File: src/rtl/div_pkg.sv
// Shared types and constants for the iterative restoring divider.
package div_pkg;

    typedef enum logic [1:0] {
        IDLE   = 2'd0,
        RUN    = 2'd1,
        FINISH = 2'd2
    } state_e;

    localparam int DEF_DIVIDEND_W = 8;
    localparam int DEF_DIVISOR_W  = 7;

    // Ceiling log2 with a floor of one bit, sized for the iteration counter
    function automatic int clog2(input int value);
        int w;
        w = 1;
        while ((1 << w) < value) begin
            w = w + 1;
        end
        return w;
    endfunction

endpackage

File: src/rtl/div_step.sv
// One restoring-division iteration: shift in a dividend bit, trial subtract,
// keep the difference or restore, and emit the resulting quotient bit.
module div_step
    import div_pkg::*;
#(
    parameter int DIVISOR_W = DEF_DIVISOR_W
) (
    input  logic [DIVISOR_W:0]   p_i,
    input  logic                 bit_i,
    input  logic [DIVISOR_W-1:0] divisor_i,
    output logic [DIVISOR_W:0]   p_o,
    output logic                 q_o
);

    logic [DIVISOR_W:0]   shifted_s;
    logic [DIVISOR_W+1:0] trial_s;
    logic                 unused_s;

    // The partial remainder is always below the divisor, so its MSB never feeds the shift
    assign unused_s = p_i[DIVISOR_W];

    // Trial subtraction with one guard bit acting as the borrow/sign
    always_comb begin
        shifted_s = {p_i[DIVISOR_W-1:0], bit_i};
        trial_s   = {1'b0, shifted_s} - {2'b00, divisor_i};
        if (trial_s[DIVISOR_W+1] == 1'b0) begin
            p_o = trial_s[DIVISOR_W:0];
            q_o = 1'b1;
        end else begin
            p_o = shifted_s;
            q_o = 1'b0;
        end
    end

endmodule

File: src/rtl/restoring_divider_core.sv
// Iterative restoring divider with start/done handshake, one quotient bit per clock.
// Define SIGNED_DIV_EN for two's-complement operands (truncating division).
module restoring_divider_core
    import div_pkg::*;
#(
    parameter int DIVIDEND_W = DEF_DIVIDEND_W,
    parameter int DIVISOR_W  = DEF_DIVISOR_W
) (
    input  logic                  clk,
    input  logic                  reset,
    input  logic                  start,
    input  logic [DIVIDEND_W-1:0] dividend,
    input  logic [DIVISOR_W-1:0]  divisor,
    output logic                  busy,
    output logic                  done,
    output logic [DIVIDEND_W-1:0] quotient,
    output logic [DIVISOR_W-1:0]  remainder,
    output logic                  div_by_zero
);

    localparam int CNT_W = clog2(DIVIDEND_W);

    state_e                state_q;
    logic [CNT_W-1:0]      count_q;
    logic [DIVIDEND_W-1:0] dq_q;
    logic [DIVISOR_W-1:0]  dvs_q;
    logic [DIVISOR_W:0]    p_q;
    logic                  zero_q;
    logic                  busy_q;
    logic                  done_q;
    logic [DIVIDEND_W-1:0] quotient_q;
    logic [DIVISOR_W-1:0]  remainder_q;
    logic                  dbz_q;
    logic [DIVISOR_W:0]    p_d;
    logic                  qbit_d;
    logic [DIVIDEND_W-1:0] dvd_mag_s;
    logic [DIVISOR_W-1:0]  dvs_mag_s;
    logic [DIVIDEND_W-1:0] q_res_s;
    logic [DIVISOR_W-1:0]  r_res_s;

`ifdef SIGNED_DIV_EN
    logic neg_q_q;
    logic neg_r_q;

    // Magnitudes at capture, signs re-applied on the finished result
    always_comb begin
        dvd_mag_s = dividend[DIVIDEND_W-1] ? (~dividend + {{(DIVIDEND_W-1){1'b0}}, 1'b1}) : dividend;
        dvs_mag_s = divisor[DIVISOR_W-1] ? (~divisor + {{(DIVISOR_W-1){1'b0}}, 1'b1}) : divisor;
        q_res_s   = neg_q_q ? (~dq_q + {{(DIVIDEND_W-1){1'b0}}, 1'b1}) : dq_q;
        r_res_s   = neg_r_q ? (~p_q[DIVISOR_W-1:0] + {{(DIVISOR_W-1){1'b0}}, 1'b1})
                            : p_q[DIVISOR_W-1:0];
    end

    // Result sign flags, meaningful only for a non-zero divisor
    always_ff @(posedge clk or posedge reset) begin
        if (reset) begin
            neg_q_q <= 1'b0;
            neg_r_q <= 1'b0;
        end else if (state_q == IDLE && start) begin
            neg_q_q <= dividend[DIVIDEND_W-1] ^ divisor[DIVISOR_W-1];
            neg_r_q <= dividend[DIVIDEND_W-1];
        end else begin
            neg_q_q <= neg_q_q;
            neg_r_q <= neg_r_q;
        end
    end
`else
    // Unsigned build passes operands and results straight through
    always_comb begin
        dvd_mag_s = dividend;
        dvs_mag_s = divisor;
        q_res_s   = dq_q;
        r_res_s   = p_q[DIVISOR_W-1:0];
    end
`endif

    div_step #(
        .DIVISOR_W (DIVISOR_W)
    ) u_step (
        .p_i       (p_q),
        .bit_i     (dq_q[DIVIDEND_W-1]),
        .divisor_i (dvs_q),
        .p_o       (p_d),
        .q_o       (qbit_d)
    );

    // Sequencer, iteration datapath and registered result outputs
    always_ff @(posedge clk or posedge reset) begin
        if (reset) begin
            state_q     <= IDLE;
            count_q     <= {CNT_W{1'b0}};
            dq_q        <= {DIVIDEND_W{1'b0}};
            dvs_q       <= {DIVISOR_W{1'b0}};
            p_q         <= {(DIVISOR_W+1){1'b0}};
            zero_q      <= 1'b0;
            busy_q      <= 1'b0;
            done_q      <= 1'b0;
            quotient_q  <= {DIVIDEND_W{1'b0}};
            remainder_q <= {DIVISOR_W{1'b0}};
            dbz_q       <= 1'b0;
        end else begin
            case (state_q)
                IDLE: begin
                    done_q <= 1'b0;
                    if (start) begin
                        if (divisor == {DIVISOR_W{1'b0}}) begin
                            zero_q  <= 1'b1;
                            state_q <= FINISH;
                        end else begin
                            zero_q  <= 1'b0;
                            dq_q    <= dvd_mag_s;
                            dvs_q   <= dvs_mag_s;
                            p_q     <= {(DIVISOR_W+1){1'b0}};
                            count_q <= CNT_W'(DIVIDEND_W - 1);
                            busy_q  <= 1'b1;
                            state_q <= RUN;
                        end
                    end else begin
                        state_q <= IDLE;
                    end
                end
                RUN: begin
                    p_q  <= p_d;
                    dq_q <= {dq_q[DIVIDEND_W-2:0], qbit_d};
                    if (count_q == {CNT_W{1'b0}}) begin
                        busy_q  <= 1'b0;
                        state_q <= FINISH;
                    end else begin
                        count_q <= count_q - {{(CNT_W-1){1'b0}}, 1'b1};
                    end
                end
                FINISH: begin
                    done_q  <= 1'b1;
                    state_q <= IDLE;
                    if (zero_q) begin
                        quotient_q  <= {DIVIDEND_W{1'b1}};
                        remainder_q <= {DIVISOR_W{1'b0}};
                        dbz_q       <= 1'b1;
                    end else begin
                        quotient_q  <= q_res_s;
                        remainder_q <= r_res_s;
                        dbz_q       <= 1'b0;
                    end
                end
                default: begin
                    busy_q  <= 1'b0;
                    done_q  <= 1'b0;
                    state_q <= IDLE;
                end
            endcase
        end
    end

    assign busy        = busy_q;
    assign done        = done_q;
    assign quotient    = quotient_q;
    assign remainder   = remainder_q;
    assign div_by_zero = dbz_q;

endmodule
File: config.mk
export PLATFORM = ihp-sg13g2
export DESIGN_NAME = restoring_divider_core
export DESIGN_NICKNAME = d
export VERILOG_FILES = /design/src/rtl/div_pkg.sv /design/src/rtl/div_step.sv /design/src/rtl/restoring_divider_core.sv
export SDC_FILE = /design/constraint.sdc
export NUM_CORES = 1
export LEC_CHECK = 0
export BUFFER_PORTS_ARGS = -buffer_cell sg13g2_buf_2
export CAP_MARGIN = 15
export CORE_UTILIZATION = 51
export DETAILED_ROUTE_END_ITERATION = 7
export PLACE_DENSITY = 0.77
export SLEW_MARGIN = 0
export SYNTH_ARGS = -nofsm -noshare
export SYNTH_HDL_FRONTEND = slang
export SYNTH_SLANG_ARGS = --single-unit
File: constraint.sdc
create_clock -name clk -period 1.33 [get_ports clk]
set_input_delay 0.133 -clock clk [delete_from_list [all_inputs] [get_ports clk]]
set_output_delay 0.133 -clock clk [all_outputs]
set_load 0.1 [all_outputs]
File: ihp-sg13g2_excerpts/config.mk
# Some lines of ihp-sg13g2/config.mk
# A value set with ?= is a default, which the design's own settings replace.
export DONT_USE_CELLS += \
sg13g2_lgcp_1 \
sg13g2_sighold \
sg13g2_slgcp_1 \
sg13g2_dfrbp_2
export IO_PLACER_V ?= Metal2
export IO_PLACER_H ?= Metal3
export MIN_ROUTING_LAYER    ?= Metal2
export MAX_ROUTING_LAYER    ?= Metal5
File: ihp-sg13g2_excerpts/tech.lef
# Some lines of ihp-sg13g2/lef/sg13g2_tech.lef
LAYER Metal1
  TYPE ROUTING ;
  DIRECTION HORIZONTAL ;
  PITCH 0.42 ;
  WIDTH 0.16 ;
END Metal1
LAYER Metal2
  TYPE ROUTING ;
  DIRECTION VERTICAL ;
  PITCH 0.48 ;
  WIDTH 0.20 ;
END Metal2
LAYER Metal3
  TYPE ROUTING ;
  DIRECTION HORIZONTAL ;
  PITCH 0.42 ;
  WIDTH 0.20 ;
END Metal3
LAYER Metal4
  TYPE ROUTING ;
  DIRECTION VERTICAL ;
  PITCH 0.48 ;
  WIDTH 0.20 ;
END Metal4
LAYER Metal5
  TYPE ROUTING ;
  DIRECTION HORIZONTAL ;
  PITCH 0.42 ;
  WIDTH 0.20 ;
END Metal5
# Some lines of ihp-sg13g2/lef/sg13g2_stdcell.lef
SITE CoreSite
  CLASS CORE ;
  SIZE 0.48 BY 3.78 ;
END CoreSite
File: ihp-sg13g2_excerpts/setRC.tcl
# Some lines of ihp-sg13g2/setRC.tcl
# kohm/um and pF/um, for estimates until the routed wires are extracted.
set_layer_rc -layer Metal2 -resistance 2.53519E-03 -capacitance 1.69121E-04
set_layer_rc -layer Metal3 -resistance 1.54329E-03 -capacitance 1.82832E-04
set_layer_rc -layer Metal4 -resistance 6.31424E-04 -capacitance 1.66454E-04
set_layer_rc -layer Metal5 -resistance 6.84051E-04 -capacitance 8.57431E-05
set_wire_rc -signal -resistance 2.07259E-03 -capacitance 1.73072E-04
set_wire_rc -clock -resistance 2.48603E-03 -capacitance 1.44812E-04
File: ihp-sg13g2_excerpts/cells.lib
/* Parts of the Liberty data used for synthesis and timing (excerpt, values as in the source).
   Cells: for some kinds of gate, the type with the most total area after synthesis of the first
   run. Some cells of the worst setup path after synthesis of the first run are included. Delay
   tables are given for some arcs of that path. Everything else is left out. */
/* ihp-sg13g2/lib/sg13g2_stdcell_typ_1p20V_25C.lib */
library (sg13g2_stdcell_typ_1p20V_25C) {
  delay_model : table_lookup;
  capacitive_load_unit (1,pf);
  leakage_power_unit : "1pW";
  time_unit : "1ns";
  voltage_unit : "1V";
  input_threshold_pct_fall : 50;
  input_threshold_pct_rise : 50;
  nom_temperature : 25;
  nom_voltage : 1.2;
  output_threshold_pct_fall : 50;
  output_threshold_pct_rise : 50;
  slew_lower_threshold_pct_fall : 20;
  slew_lower_threshold_pct_rise : 20;
  slew_upper_threshold_pct_fall : 80;
  slew_upper_threshold_pct_rise : 80;
  operating_conditions (sg13g2_stdcell_typ_1p20V_25C) {
    process : 1;
    temperature : 25;
    voltage : 1.2;
  }
  lu_table_template (TIMING_DELAY_7x7ds1) {
    variable_1 : input_net_transition;
    variable_2 : total_output_net_capacitance;
  }
  cell (sg13g2_a21oi_1) {
    area : 9.072;
    cell_leakage_power : 114.477;
    pin (Y) {
      direction : "output";
      function : "!((A1*A2)+B1)";
    }
    pin (A1) {
      direction : "input";
      capacitance : 0.00301392;
      rise_capacitance : 0.00298592;
      fall_capacitance : 0.00304192;
    }
    pin (A2) {
      direction : "input";
      capacitance : 0.00304949;
      rise_capacitance : 0.00309582;
      fall_capacitance : 0.00300316;
    }
    pin (B1) {
      direction : "input";
      capacitance : 0.00287829;
      rise_capacitance : 0.0029488;
      fall_capacitance : 0.00280779;
    }
  }
  cell (sg13g2_dfrbpq_1) {
    area : 48.9888;
    cell_leakage_power : 510.516;
    pin (Q) {
      direction : "output";
      function : "IQ";
    }
    pin (CLK) {
      direction : "input";
      capacitance : 0.00276968;
      rise_capacitance : 0.00296935;
      fall_capacitance : 0.00253673;
    }
    pin (D) {
      direction : "input";
      capacitance : 0.00141962;
      rise_capacitance : 0.00140953;
      fall_capacitance : 0.00142972;
    }
    pin (RESET_B) {
      direction : "input";
      capacitance : 0.00508666;
      rise_capacitance : 0.00509659;
      fall_capacitance : 0.00507838;
    }
    ff (IQ,IQN) {
      clear : "RESET_B'";
      clocked_on : "CLK";
      next_state : "D";
    }
  }
  cell (sg13g2_nand2b_1) {
    area : 9.072;
    pin (Y) {
      direction : "output";
      function : "!(!A_N*B)";
      timing () {
        related_pin : "B";
        timing_sense : negative_unate;
        timing_type : combinational;
        cell_fall (TIMING_DELAY_7x7ds1) {
          index_1 ("0.0186, 0.0966, 0.174, 0.3294, 0.6408, 1.263, 2.5074");
          index_2 ("0.001, 0.0234, 0.039, 0.0648, 0.108, 0.18, 0.3");
          values ( \
            "0.0378554, 0.132506, 0.196462, 0.302053, 0.478916, 0.773413, 1.26427", \
            "0.0611691, 0.167966, 0.232847, 0.338875, 0.515902, 0.81089, 1.30158", \
            "0.0754259, 0.198831, 0.266945, 0.37446, 0.551809, 0.846785, 1.33795", \
            "0.0940075, 0.24977, 0.326231, 0.441276, 0.622631, 0.918241, 1.40941", \
            "0.118875, 0.329258, 0.423382, 0.556032, 0.754215, 1.0608, 1.55492", \
            "0.15409, 0.447406, 0.570418, 0.737968, 0.97323, 1.31611, 1.83709", \
            "0.205912, 0.609021, 0.783527, 1.00924, 1.31097, 1.72908, 2.32408" \
          );
        }
      }
    }
    pin (A_N) {
      direction : "input";
      capacitance : 0.00224218;
      rise_capacitance : 0.0022721;
      fall_capacitance : 0.00221226;
    }
    pin (B) {
      direction : "input";
      capacitance : 0.00302537;
      rise_capacitance : 0.00314371;
      fall_capacitance : 0.00290704;
    }
  }
  cell (sg13g2_nor3_1) {
    area : 9.072;
    cell_leakage_power : 95.0841;
    pin (Y) {
      direction : "output";
      function : "!(A+B+C)";
    }
    pin (A) {
      direction : "input";
      capacitance : 0.00301098;
      rise_capacitance : 0.00297013;
      fall_capacitance : 0.00305182;
    }
    pin (B) {
      direction : "input";
      capacitance : 0.00302226;
      rise_capacitance : 0.00301265;
      fall_capacitance : 0.00303188;
    }
    pin (C) {
      direction : "input";
      capacitance : 0.00289876;
      rise_capacitance : 0.00297618;
      fall_capacitance : 0.00282134;
    }
  }
  cell (sg13g2_o21ai_1) {
    area : 9.072;
    cell_leakage_power : 126.64;
    pin (Y) {
      direction : "output";
      function : "!((A1+A2)*B1)";
    }
    pin (A1) {
      direction : "input";
      capacitance : 0.00337155;
      rise_capacitance : 0.00346418;
      fall_capacitance : 0.00327892;
    }
    pin (A2) {
      direction : "input";
      capacitance : 0.0033406;
      rise_capacitance : 0.00352754;
      fall_capacitance : 0.00315366;
    }
    pin (B1) {
      direction : "input";
      capacitance : 0.00320963;
      rise_capacitance : 0.00329962;
      fall_capacitance : 0.00311964;
    }
  }
  cell (sg13g2_or4_1) {
    area : 14.5152;
    pin (X) {
      direction : "output";
      function : "(A+B+C+D)";
      timing () {
        related_pin : "A";
        timing_sense : positive_unate;
        timing_type : combinational;
        cell_fall (TIMING_DELAY_7x7ds1) {
          index_1 ("0.0186, 0.0966, 0.174, 0.3294, 0.6408, 1.263, 2.5074");
          index_2 ("0.001, 0.0234, 0.039, 0.0648, 0.108, 0.18, 0.3");
          values ( \
            "0.186325, 0.273292, 0.314355, 0.376627, 0.47518, 0.635858, 0.90263", \
            "0.21251, 0.299456, 0.341238, 0.403, 0.501472, 0.662333, 0.928837", \
            "0.231399, 0.318971, 0.360401, 0.422785, 0.520952, 0.681753, 0.948369", \
            "0.259576, 0.349301, 0.391453, 0.454151, 0.552887, 0.713769, 0.980452", \
            "0.297874, 0.392412, 0.436033, 0.500334, 0.599201, 0.760749, 1.0277", \
            "0.342544, 0.448359, 0.494647, 0.560988, 0.661532, 0.823234, 1.09098", \
            "0.390952, 0.517973, 0.570618, 0.642783, 0.748923, 0.912335, 1.18113" \
          );
        }
      }
    }
    pin (A) {
      direction : "input";
      capacitance : 0.00258785;
      rise_capacitance : 0.00260102;
      fall_capacitance : 0.00257468;
    }
    pin (B) {
      direction : "input";
      capacitance : 0.00249715;
      rise_capacitance : 0.00253225;
      fall_capacitance : 0.00246206;
    }
    pin (C) {
      direction : "input";
      capacitance : 0.00246439;
      rise_capacitance : 0.00251537;
      fall_capacitance : 0.00241342;
    }
    pin (D) {
      direction : "input";
      capacitance : 0.00238229;
      rise_capacitance : 0.00248657;
      fall_capacitance : 0.00227801;
    }
  }
}
* Cells and area after synthesis of the first run, for the excerpt's cell types
** Cells by type
- dfrbpq_1 :: number 46, area of all instances 2253.5 um^2
- o21ai_1 :: number 29, area of all instances 263.1 um^2
- a21oi_1 :: number 23, area of all instances 208.7 um^2
- nor3_1 :: number 20, area of all instances 181.4 um^2
- nand2b_1 :: number 14, area of all instances 127.0 um^2
- or4_1 :: number 3, area of all instances 43.5 um^2
- types not in the excerpt (21) :: number 129, area of all instances 1220.9 um^2
- all cells :: number 264, area of all instances 4298.1 um^2

* Cell delays on the worst setup path before layout of the first run
Ideal clock, no wire load.
** Launch
- Kind :: register -> register
- Clock arrival at the launching flip-flop :: 0.0000 ns
** Arc by arc
- dfrbpq_1 :: pins CLK->Q, edges rise->rise, input transition 0.0000 ns, fanout 6, load 0.0171 pF, arc delay 0.1941 ns
- nand2b_1 :: pins B->Y, edges rise->fall, input transition 0.0789 ns, fanout 2, load 0.0057 pF, arc delay 0.0775 ns
- a21o_1 :: pins A1->X, edges fall->fall, input transition 0.0527 ns, fanout 3, load 0.0108 pF, arc delay 0.1329 ns
- a221oi_1 :: pins B2->Y, edges fall->rise, input transition 0.0500 ns, fanout 5, load 0.0174 pF, arc delay 0.2660 ns
- a221oi_1 :: pins A2->Y, edges rise->fall, input transition 0.2838 ns, fanout 6, load 0.0190 pF, arc delay 0.2403 ns
- or4_1 :: pins A->X, edges fall->fall, input transition 0.1821 ns, fanout 1, load 0.0028 pF, arc delay 0.2401 ns
- nand3_1 :: pins A->Y, edges fall->rise, input transition 0.0423 ns, fanout 1, load 0.0014 pF, arc delay 0.0341 ns
** End of the path
- Arrival time :: 1.1851 ns
- Data required time :: 1.2095 ns
- Slack :: 0.0244 ns

==> summary.txt, run 1 <==
Timing
  – Setup TNS: 0 ps
  – RSZ-0062 raised after global routing: true
  – Final Slew Violations: 0
  – Worst slew pin tran: 281.0 ps
  – Fmax: 0.7595 GHz
  – Tcrit/Tclk final: 98.99%
  – Max-fanout violation count: 0
  – Endpoints failing hold: 0
  – Worst clock skew: 7.678 ps
  – Slew HR: about nine tenths
  – Final Critical Period: 1317 ps
  – # setup viols final: 0

GRT
  – Initial antenna violation count: 0
  – Vias in the first global route: 2045
  – Maximum number of pins on one net before global-route repair: 9
  – GRT Total Usage: just under 7%
  – First-pass GRT wire length: 12340 microns
  – Total gr overflow: 0

Clock tree
  – CTS clock-pin slew for the worst setup and hold paths: roughly 50 ps
  – Root Buffer: buf_4
  – # clock sinks: 46
  – Clock Path Buffers: 2
  – Worst skew pair latency: 230 ps
  – Clock buffer count from CTS: 9
  – CTS tree: built
  – Deepest level of the CTS H-tree: 3

Routing
  – DR WL Metal3: 3453 microns
  – Iteration-0 DRC Markers: 154
  – Via density: between 6 and 7
  – Metal4 WL post-DR: 297 microns
  – Routed vias: 2164
  – WL per Instance: 22.02 microns
  – DRT antenna net count: 0
  – Final wirelength: 7640 microns
  – Pre-antenna DRT Iters: 4
  – Routed Metal2 length: 3889 microns
  – Remaining DRCs: 0

Critical path
  – Crit path capture: p_q[0]
  – Element type at the critical path start: register
  – Crit path max fanout: 5
  – Worst EP arrival: 1430 ps
  – FF-to-FF setup slack: 10 ps
  – Setup crit end kind: register
  – Critical R2R Capture: p_q[0]
  – Critical path startpoint: dvs_q[0]
  – Worst r2r path cells: 9
  – Crit Path Category: reg -> reg
  – R2R Path Start: dvs_q[0]
  – CP required: 1440 ps

Synth
  – Mapped Area: 4298 sq um
  – Post-synthesis cell type count: 27
  – Flops & latches, synth: between 40 and 50
  – Avg Cell Area, Syn: 16.28 sq um
  – Register area share after synthesis: 52.43%
  – Synthesized net count: 282
  – Synth warnings: 1
  – Cells after synthesis: 264

Layout
  – Most frequent cells in the layout: 42 x buf_2, 41 x dfrbpq_1, 39 x buf_1, 29 x o21ai_1
  – Commonest non-fill, non-tap cell in the layout: buf_2
  – Layout area overhead: 18.78%
  – Number of diodes: 0
  – Final non-filler cell total: 347
  – Share of layout cells above drive strength 1: 19.02%
  – Final Net Count: 365
  – Post-route cell area: 5106 sq um

Power and ir drop
  – Part of the power in registers: 45.3%
  – Int Pwr: 4.150 mW
  – Leakage: between 200 and 250 nW
  – Max VDD drop: 11960 uV
  – Clock share of power: 8.3%
  – PD cells: 1322 nW/um^2
  – Logic pwr share: 46.4%
  – Sw frac: 38.51%
  – Sw Pwr: around 2.6 mW
  – Final Power: around 6.7 mW

Die
  – TAP cells: 0
  – Chip width: 126.8 microns
  – Rows: 23
  – Die Span Y: 126.8 microns
  – I/O pin cnt: 36
  – Core footprint: a little under 8000 sq um
  – DIE AREA: 16080 sq um
  – Initial Util: a little over half

Min path
  – Hold crit path type: in -> reg

Place
  – Routability Congestion: 0.4738
  – Detailed placer's ending HPWL: roughly 5800 microns
  – Placed insts: approximately 330
  – Post-DP Area: 4873 sq um
  – Port Buffers: 35

Run status
  – Outcome: finished clean

Job
  – Max Cap Viol: 0
-- layer usage --
layer   up-vias  global-route usage, %  share of wire [%]
Metal1     1119                      -                  -
Metal2      973                  17.54                 51
Metal3       72                  10.79                 45
Metal4        0                      0                3.9
Metal5        -                      0                  0
-- per-stage QoR --
stage	util (%)	setup WS [ps]	hold WS (ps)
3_3_place_gp	61.46	31.86	270.8
5_1_grt	64.39	-67.88	72.59
3_5_place_dp	61.46	2.189	275.9
6_report	64.39	13.38	93.45
2_1_floorplan	-	24.38	243.5
4_1_cts	63.25	17.89	84.50
-- repair_timing --
item / 4_1_cts / 5_1_grt
hold buffers: 0 / 0
endpoints found under the setup margin: 0 / 8
gates resized for setup: 0 / 12
hold endpoints to repair: 0 / 0
setup buffers: 0 / 7
-- final cells by class --
| class | instances | area [sq um] |
|---|---|---|
| Sequential cell | 46 | 2263 |
| Multi-Input combinational cell | 185 | 1869 |
| Fill cell | 409 | 2823 |
| Clock inverter | 2 | 10.89 |
| Timing Repair Buffer | 84 | 716.7 |
| Clock buffer | 9 | 130.6 |
| Inverter | 21 | 116.1 |
-- synthesized netlist by cell type --
cell      number  area (sq um)
nor2b_2        1         12.70
nor3_1        20         181.4
nand3_1       10         90.72
nand4_1        1         10.89
or2_1          2         18.14
mux2_1         8         145.2
buf_1         12         87.09
nand2b_1      14         127.0
and2_1         3         27.22
nor4_1         2         21.77
dfrbpq_1      46          2253
inv_1         21         114.3
a221oi_1       4         58.06
a21oi_1       23         208.7
nand2_1       16         116.1
and3_1         3         38.10
a22oi_1        6         65.09
xor2_1         1         14.52
a21o_1         9         114.3
nor2_1        11         79.83
o21ai_1       29         263.1
mux2_2         1         19.96
nor2b_1       13         117.9
xnor2_1        3         43.55
or3_1          1         12.70
nand3b_1       1         12.70
or4_1          3         43.55
-- flip-flops by register name, summed over array words and instances, names as in the netlist --
| signal | count |
|---|---|
| dvs_q | 7 |
| dq_q | 8 |
| div_by_zero | 1 |
| quotient | 8 |
| zero_q | 1 |
| state_q | 2 |
| done | 1 |
| p_q | 7 |
| remainder | 7 |
| busy | 1 |
| count_q | 3 |
-- power groups by stage --
stage | sequential (mW) | clock (mW) | combinational, mW
after CTS | 3.05 | 0.573 | 2.99
after global placement | 3.06 | 0 | 2.92
after detailed placement | 3.07 | 0 | 2.97
after floorplan | 3.79 | 0 | 1.48
after global routing | 3.12 | 0.628 | 3.38
final | 3.06 | 0.560 | 3.13
-- worst max-delay path: stages (launching register included) --
cell and delay [ps]:
dfrbpq_1 200, nor2b_2 120, a21o_1 130, buf_2 80, a21o_1 150, a21oi_2 80, a221oi_1 140, buf_2 160
o21ai_1 80, nand3_1 50
-- worst min path at each step --
stage	from	cells after the start	end	slack, ps
2_1_floorplan	dividend[7]	2	dq_q[7]	240
3_3_place_gp	remainder[0]	2	remainder[0]	270
3_5_place_dp	remainder[0]	2	remainder[0]	280
4_1_cts	dividend[7]	3	dq_q[7]	80
5_1_grt	divisor[2]	2	dvs_q[2]	70
6_report	dividend[7]	3	dq_q[7]	90
-- kinds of logic (layout without fill, tap and decap cells) --
| kind of cell | Yosys count | in the layout | share of synthesized area (%) |
|---|---|---|---|
| muxes | 9 | 9 | 3.841 |
| AOI/OAI and AO/OA | 71 | 71 | 16.50 |
| and+or+nand+nor | 101 | 101 | 21.19 |
| DFF | 46 | 46 | 52.43 |
| xor gates and xnor gates | 4 | 4 | 1.351 |
| buffers and inverters | 33 | 116 | 4.686 |
No activity file was read; power rests on OpenSTA's default activity.
==> run 2, diff against run 1 <==
--- a/config.mk
+++ b/config.mk
@@ -7,10 +7,11 @@
 export LEC_CHECK = 0
 export BUFFER_PORTS_ARGS = -buffer_cell sg13g2_buf_2
 export CAP_MARGIN = 15
-export CORE_UTILIZATION = 51
+export CORE_UTILIZATION = 52
 export DETAILED_ROUTE_END_ITERATION = 7
-export PLACE_DENSITY = 0.77
+export PLACE_DENSITY = 0.78
 export SLEW_MARGIN = 0
 export SYNTH_ARGS = -nofsm -noshare
 export SYNTH_HDL_FRONTEND = slang
+export SYNTH_HIERARCHICAL = 1
 export SYNTH_SLANG_ARGS = --single-unit
==> summary.txt, run 2 <==
Die
  – Rows: 24 (+4.3%)
  – Core footprint: 8361 sq um (+5.4%)
  – I/O pin cnt: 36 (unchanged)
  – Chip width: 127.7 microns (+0.74%)
  – TAP cells: 0 (unchanged)
  – DIE AREA: 16320 sq um (+1.5%)
  – Die Span Y: 127.7 microns (+0.74%)
  – Initial Util: 53.49% (-0.72 points)

Routing
  – Routed vias: 2171 (+0.32%)
  – Final wirelength: 7976 microns (+4.4%)
  – Remaining DRCs: 0 (unchanged)
  – DRT antenna net count: 0 (unchanged)
  – Iteration-0 DRC Markers: 158 (+2.6%)
  – Via density: 5.668 (-9.1%)
  – Pre-antenna DRT Iters: 4 (unchanged)
  – WL per Instance: 20.83 microns (-5.4%)

Clock tree
  – Root Buffer: buf_4
  – # clock sinks: 46 (unchanged)
  – Deepest level of the CTS H-tree: 3 (unchanged)
  – Worst skew pair latency: 230 ps (about the same)
  – Clock buffer count from CTS: 9 (unchanged)
  – Clock Path Buffers: 2 (unchanged)
  – CTS tree: built
  – CTS clock-pin slew for the worst setup and hold paths: 50 ps (about the same)

GRT
  – Vias in the first global route: 2253 (+10%)
  – Initial antenna violation count: 0 (unchanged)
  – GRT Total Usage: 7.341% (+0.46 points)
  – Total gr overflow: 0 (unchanged)
  – First-pass GRT wire length: 13540 microns (+9.7%)
  – Maximum number of pins on one net before global-route repair: 9 (unchanged)

Timing
  – Worst clock skew: 7.252 ps (-0.4253 ps)
  – Fmax: 0.6837 GHz (-10%)
  – Worst slew pin tran: 228.1 ps (-52.98 ps)
  – Endpoints failing hold: 0 (unchanged)
  – Setup TNS: -624.5 ps (-624.5 ps)
  – Slew HR: 90.90% (+2.1 points)
  – RSZ-0062 raised after global routing: true
  – Final Slew Violations: 0 (unchanged)
  – Min Hold Slack: 61.49 ps (-31.96 ps)
  – Max-fanout violation count: 0 (unchanged)
  – Final Critical Period: 1463 ps (+146.0 ps)
  – Tcrit/Tclk final: 110.0% (+11 points)
  – # setup viols final: 7 (+7)
  – Final WS setup: -132.7 ps (-146.0 ps)

Job
  – Max Cap Viol: 0 (unchanged)

Synth
  – Synthesized net count: 298 (+5.7%)
  – Mapped Area: 4472 sq um (+4.1%)
  – Avg Cell Area, Syn: 15.97 sq um (-1.9%)
  – Cells after synthesis: 280 (+6.1%)
  – Synth warnings: 4 (+3)

Critical path
  – Crit path max fanout: 7 (+2)
  – Buf/Inv on CP: 0 (-2)
  – CP most frequent cell: a221oi_1
  – CP required: 1450 ps (about the same)
  – Crit path cell chain: nor2b_2, o21ai_1, a221oi_1, or3_1, a221oi_1, xor2_1, and2_1, a21o_1
  – Critical R2R Capture: p_q[0]
  – CP delay by family, top: compound AO/OA/AOI/OAI gates
  – Crit Path Category: reg -> reg
  – Worst EP arrival: 1580 ps (+150 ps)
  – CP max stage delay: 250 ps (+50 ps)
  – Element type at the critical path start: register
  – Setup crit end kind: register
  – Worst r2r path cells: 8 (-1)
  – Worst path slowest cell: or3_1
  – FF-to-FF setup slack: -130 ps (-150 ps)
  – R2R Path Start: dvs_q[0]

Run status
  – Failing checks: negative setup slack
  – Outcome: finished, violations left

Min path
  – Hold Crit Depth: 3 (unchanged)
  – Hold crit path type: in -> reg
  – Hold_sp: divisor[5]
  – End of the worst hold path: dvs_q[5]

Layout
  – Share of layout cells above drive strength 1: 17.75% (-1.3 points)
  – Final non-filler cell total: 383 (+10%)
  – Most frequent cells in the layout: 60 x buf_1, 45 x inv_1, 44 x dfrbpq_1, 42 x buf_2, 21 x o21ai_1
  – Final Net Count: 396 (+8.5%)
  – Number of diodes: 0 (unchanged)
  – Layout area overhead: 19.63%
  – FILL cells: 435 (+6.4%)
  – Commonest non-fill, non-tap cell in the layout: buf_1
  – Storage cell area: 2257 sq um (-0.24%)
  – Post-route cell area: 5351 sq um (+4.8%)
  – Multi-input gate area in the final layout: 1887 sq um (+0.97%)

Power and ir drop
  – PD cells: 1165 nW/um^2 (-12%)
  – Leakage: 215.3 nW (+5.9%)
  – Max VDD drop: 8803 uV (-26%)
  – Final Power: 6.234 mW (-7.6%)

Place
  – Post-DP Area: 5106 sq um (+4.8%)
  – Detailed placer's ending HPWL: 6367 microns (+9.9%)
  – Port Buffers: 35 (unchanged)
  – Routability Congestion: 0.4627 (-2.3%)
  – Placed insts: 362 (+10%)
-- run 2: changes by cell type in the layout (fill, tap and decap cells not counted), moves of 8 or more --
cell | previous run | this run
inv_1 | 22 | 45
buf_1 | 39 | 60
nor2b_1 | 12 | 2
a221oi_1 | 4 | 17
o21ai_1 | 29 | 21
a21oi_1 | 22 | 10
-- run 2: timing repair --
item / in CTS / in global routing
setup endpoints to repair: 7 / 8
setup buffers: 1 / 4
hold buffers: 0 / 0
pin swaps: 9 / 14
gates resized for setup: 1 / 6
-- run 2: worst max path at each step --
stage | start | to | slack (ps) | cells past startpoint
2_1_floorplan | dvs_q[1] | p_q[1] | -90 | 10
3_3_place_gp | dvs_q[3] | p_q[6] | -70 | 11
3_5_place_dp | dvs_q[1] | p_q[0] | -120 | 8
4_1_cts | dvs_q[0] | p_q[0] | -100 | 8
5_1_grt | dvs_q[1] | p_q[0] | -260 | 9
6_report | dvs_q[0] | p_q[0] | -130 | 8
-- run 2: area by class of cell --
cell class              instances  share of cell area (%)
flip-flops and latches         46                   42.18
repair buffers                 98                   14.85
inverters                      43                   4.374
clock inverters                 2                  0.2035
clock buffers                  14                   3.120
multi-input cells             180                   35.27
-- run 2: per-layer routing --
metal	track usage, %	routed length (microns)	vias up
Metal5	0	0	-
Metal4	0	152	0
Metal3	10.82	3346	34
Metal2	19.61	4476	954
Metal1	-	-	1183
-- run 2: report_power, final --
group          total, mW  internal [mW]  switching (mW)
Clock              0.624          0.296           0.328
Sequential          2.89           2.62           0.267
Combinational       2.72           1.05            1.67
Total               6.23           3.96            2.27
-- run 2: worst register-to-register path, delay by kind of cell, from the launching register on --
family,cells,stage delay (ps)
compound gates,4,590
xor+xnor,1,150
flops,1,190
simple gates,3,440
-- run 2: through the flow --
step	utilization (%)	setup WS, ps
5_1_grt	64.00	-256.0
3_3_place_gp	61.07	-71.76
2_1_floorplan	-	-90.84
3_5_place_dp	61.07	-117.4
6_report	64.00	-132.7
4_1_cts	63.41	-98.20
==> run 3, diff against run 2 <==
--- a/config.mk
+++ b/config.mk
@@ -5,6 +5,7 @@
 export SDC_FILE = /design/constraint.sdc
 export NUM_CORES = 1
 export LEC_CHECK = 0
+export ABC_AREA = 1
 export BUFFER_PORTS_ARGS = -buffer_cell sg13g2_buf_2
 export CAP_MARGIN = 15
 export CORE_UTILIZATION = 52
==> summary.txt, run 3 <==
Critical path
  – Crit Path Category: reg -> reg
  – Element type at the critical path start: register
  – Worst EP arrival: 1520 ps (-60 ps)
  – FF-to-FF setup slack: -70 ps (+60 ps)
  – R2R Path Start: p_q[0]
  – Critical R2R Capture: dq_q[0]
  – Worst r2r path cells: 17 (+9)
  – Setup crit end kind: register
  – Crit path max fanout: 4 (-3)
  – CP required: 1450 ps (about the same)

Clock tree
  – Worst skew pair latency: 230 ps (about the same)
  – Clock buffer count from CTS: 9 (unchanged)
  – Clock Path Buffers: 2 (unchanged)
  – Hold Buf Count CTS: 0 (unchanged)
  – Root Buffer: buf_4
  – # clock sinks: 46 (unchanged)
  – CTS tree: built
  – CTS clock-pin slew for the worst setup and hold paths: 50 ps (about the same)
  – Deepest level of the CTS H-tree: 3 (unchanged)

Die
  – TAP cells: 0 (unchanged)
  – DIE AREA: 16240 sq um (-0.50%)
  – Die Span Y: 127.4 microns (-0.25%)
  – Chip width: 127.4 microns (-0.25%)
  – Initial Util: 53.12% (-0.37 points)
  – Rows: 24 (unchanged)
  – Core footprint: 8361 sq um (unchanged)
  – I/O pin cnt: 36 (unchanged)

Routing
  – Routed Metal2 length: 4091 microns (-8.6%)
  – Remaining DRCs: 0 (unchanged)
  – Final wirelength: 7408 microns (-7.1%)
  – Via density: 5.357 (-5.5%)
  – Routed vias: 2057 (-5.3%)
  – DRT antenna net count: 0 (unchanged)
  – Iteration-0 DRC Markers: 113 (-28%)
  – Pre-antenna DRT Iters: 4 (unchanged)
  – WL per Instance: 19.29 microns (-7.4%)
  – Metal4 WL post-DR: 80 microns (-47%)
  – DR WL Metal3: 3237 microns (-3.3%)

Timing
  – Final WS setup: -74.86 ps (+57.80 ps)
  – Setup TNS: -254.4 ps (+370.1 ps)
  – Fmax: 0.7118 GHz (+4.1%)
  – # setup viols final: 7 (unchanged)
  – Final Critical Period: 1405 ps (-57.80 ps)
  – Tcrit/Tclk final: 105.6% (-4.3 points)
  – Endpoints failing hold: 0 (unchanged)
  – Worst clock skew: 10.00 ps (+2.750 ps)
  – RSZ-0062 raised after global routing: true
  – Slew HR: 90.45% (-0.45 points)
  – Worst slew pin tran: 239.4 ps (+11.30 ps)
  – Max-fanout violation count: 0 (unchanged)
  – Final Slew Violations: 0 (unchanged)

Min path
  – Hold crit path type: in -> reg
  – End of the worst hold path: dvs_q[3]
  – Hold_sp: divisor[3]
  – Hold Crit Depth: 3 (unchanged)

Layout
  – Storage cell area: 2261 sq um (+0.16%)
  – Most frequent cells in the layout: 50 x nand2_2, 47 x nand2_1, 43 x inv_1, 43 x buf_1
  – Layout area overhead: 18.71%
  – Number of diodes: 0 (unchanged)
  – FILL cells: 475 (+9.2%)
  – Commonest non-fill, non-tap cell in the layout: nand2_2
  – Multi-input gate area in the final layout: 1853 sq um (-1.8%)
  – Final Net Count: 397 (+0.25%)
  – Share of layout cells above drive strength 1: 32.55% (+15 points)

Place
  – Detailed placer's ending HPWL: 5772 microns (-9.3%)
  – Routability Congestion: 0.4855 (+4.9%)
  – Port Buffers: 35 (unchanged)

Run status
  – Failing checks: negative setup slack
  – Outcome: finished, violations left

GRT
  – First-pass GRT wire length: 12270 microns (-9.4%)
  – Initial antenna violation count: 0 (unchanged)
  – Vias in the first global route: 2146 (-4.7%)
  – Maximum number of pins on one net before global-route repair: 9 (unchanged)
  – Total gr overflow: 0 (unchanged)
  – GRT Total Usage: 6.665% (-0.68 points)

Power and ir drop
  – Max VDD drop: 11900 uV (+35%)
  – PD cells: 1295 nW/um^2 (+11%)
  – Leakage: 217.3 nW (+0.91%)
  – Final Power: 6.826 mW (+9.5%)

Job
  – Max Cap Viol: 0 (unchanged)

Synth
  – Avg Cell Area, Syn: 15.21 sq um (-4.8%)
  – Cells after synthesis: 292 (+4.3%)
  – Synthesized net count: 310 (+4.0%)
  – Synth warnings: 4 (unchanged)
  – Mapped Area: 4442 sq um (-0.69%)
-- run 3: cell type report --
cell class	count	area share, %
Timing Repair Buffer	82	13.35
Multi-Input combinational cell	193	35.13
Clock inverter	2	0.2065
Sequential cell	46	42.88
Inverter	47	5.265
Clock buffer	14	3.166
-- run 3: worst max-delay path, stage by stage, from the launching register on --
cell	delay, ps
dfrbpq_2	210
nor2_2	50
o21ai_1	120
nand2_1	80
nand2_2	40
nand2_2	50
nand2_2	40
nand2_2	50
nand2_2	40
nand2_2	50
nand3_1	70
nand2_2	60
nand3_1	60
buf_2	110
inv_2	40
o21ai_1	80
nand3_1	100
nand2_2	40
-- run 3: worst max path at each step --
stage	start	to	slack, ps	cells after the start
2_1_floorplan	p_q[0]	dq_q[0]	-40	17
3_3_place_gp	dvs_q[1]	dq_q[0]	6	18
3_5_place_dp	dvs_q[1]	dq_q[0]	-60	18
4_1_cts	dvs_q[1]	dq_q[0]	-60	18
5_1_grt	p_q[0]	dq_q[0]	-190	17
6_report	p_q[0]	dq_q[0]	-70	17
-- run 3: power by group --
group	total [mW]	internal, mW	switching, mW
clock	0.605	0.295	0.310
combinational	3.23	1.07	2.16
sequential	2.99	2.74	0.243
total	6.83	4.11	2.72
-- run 3: metal layers --
metal	vias to the layer above	global-route usage (%)	share of wire [%]
Metal3	22	10.46	44
Metal1	1127	-	-
Metal5	-	0	0
Metal4	0	0	1.1
Metal2	908	16.96	55
-- run 3: what timing repair did --
item / 4_1_cts / 5_1_grt
pin swaps: 2 / 9
gates resized for setup: 4 / 6
endpoints found under the hold margin: 0 / 0
setup buffers: 7 / 2
endpoints found under the setup margin: 7 / 8
-- run 3: metrics by stage --
step                std cells  hold WS, ps  setup WS [ps]  area (sq um)  utilization (%)
finish                    384        78.64         -74.86          5273            63.06
CTS                       382        70.52         -55.15          5240            62.67
floorplan                 292        232.4         -35.45          4449                -
global placement          359        275.5          6.039          4997            59.77
global route              384        55.60         -194.3          5273            63.06
detailed placement        359        278.6         -60.45          4997            59.77
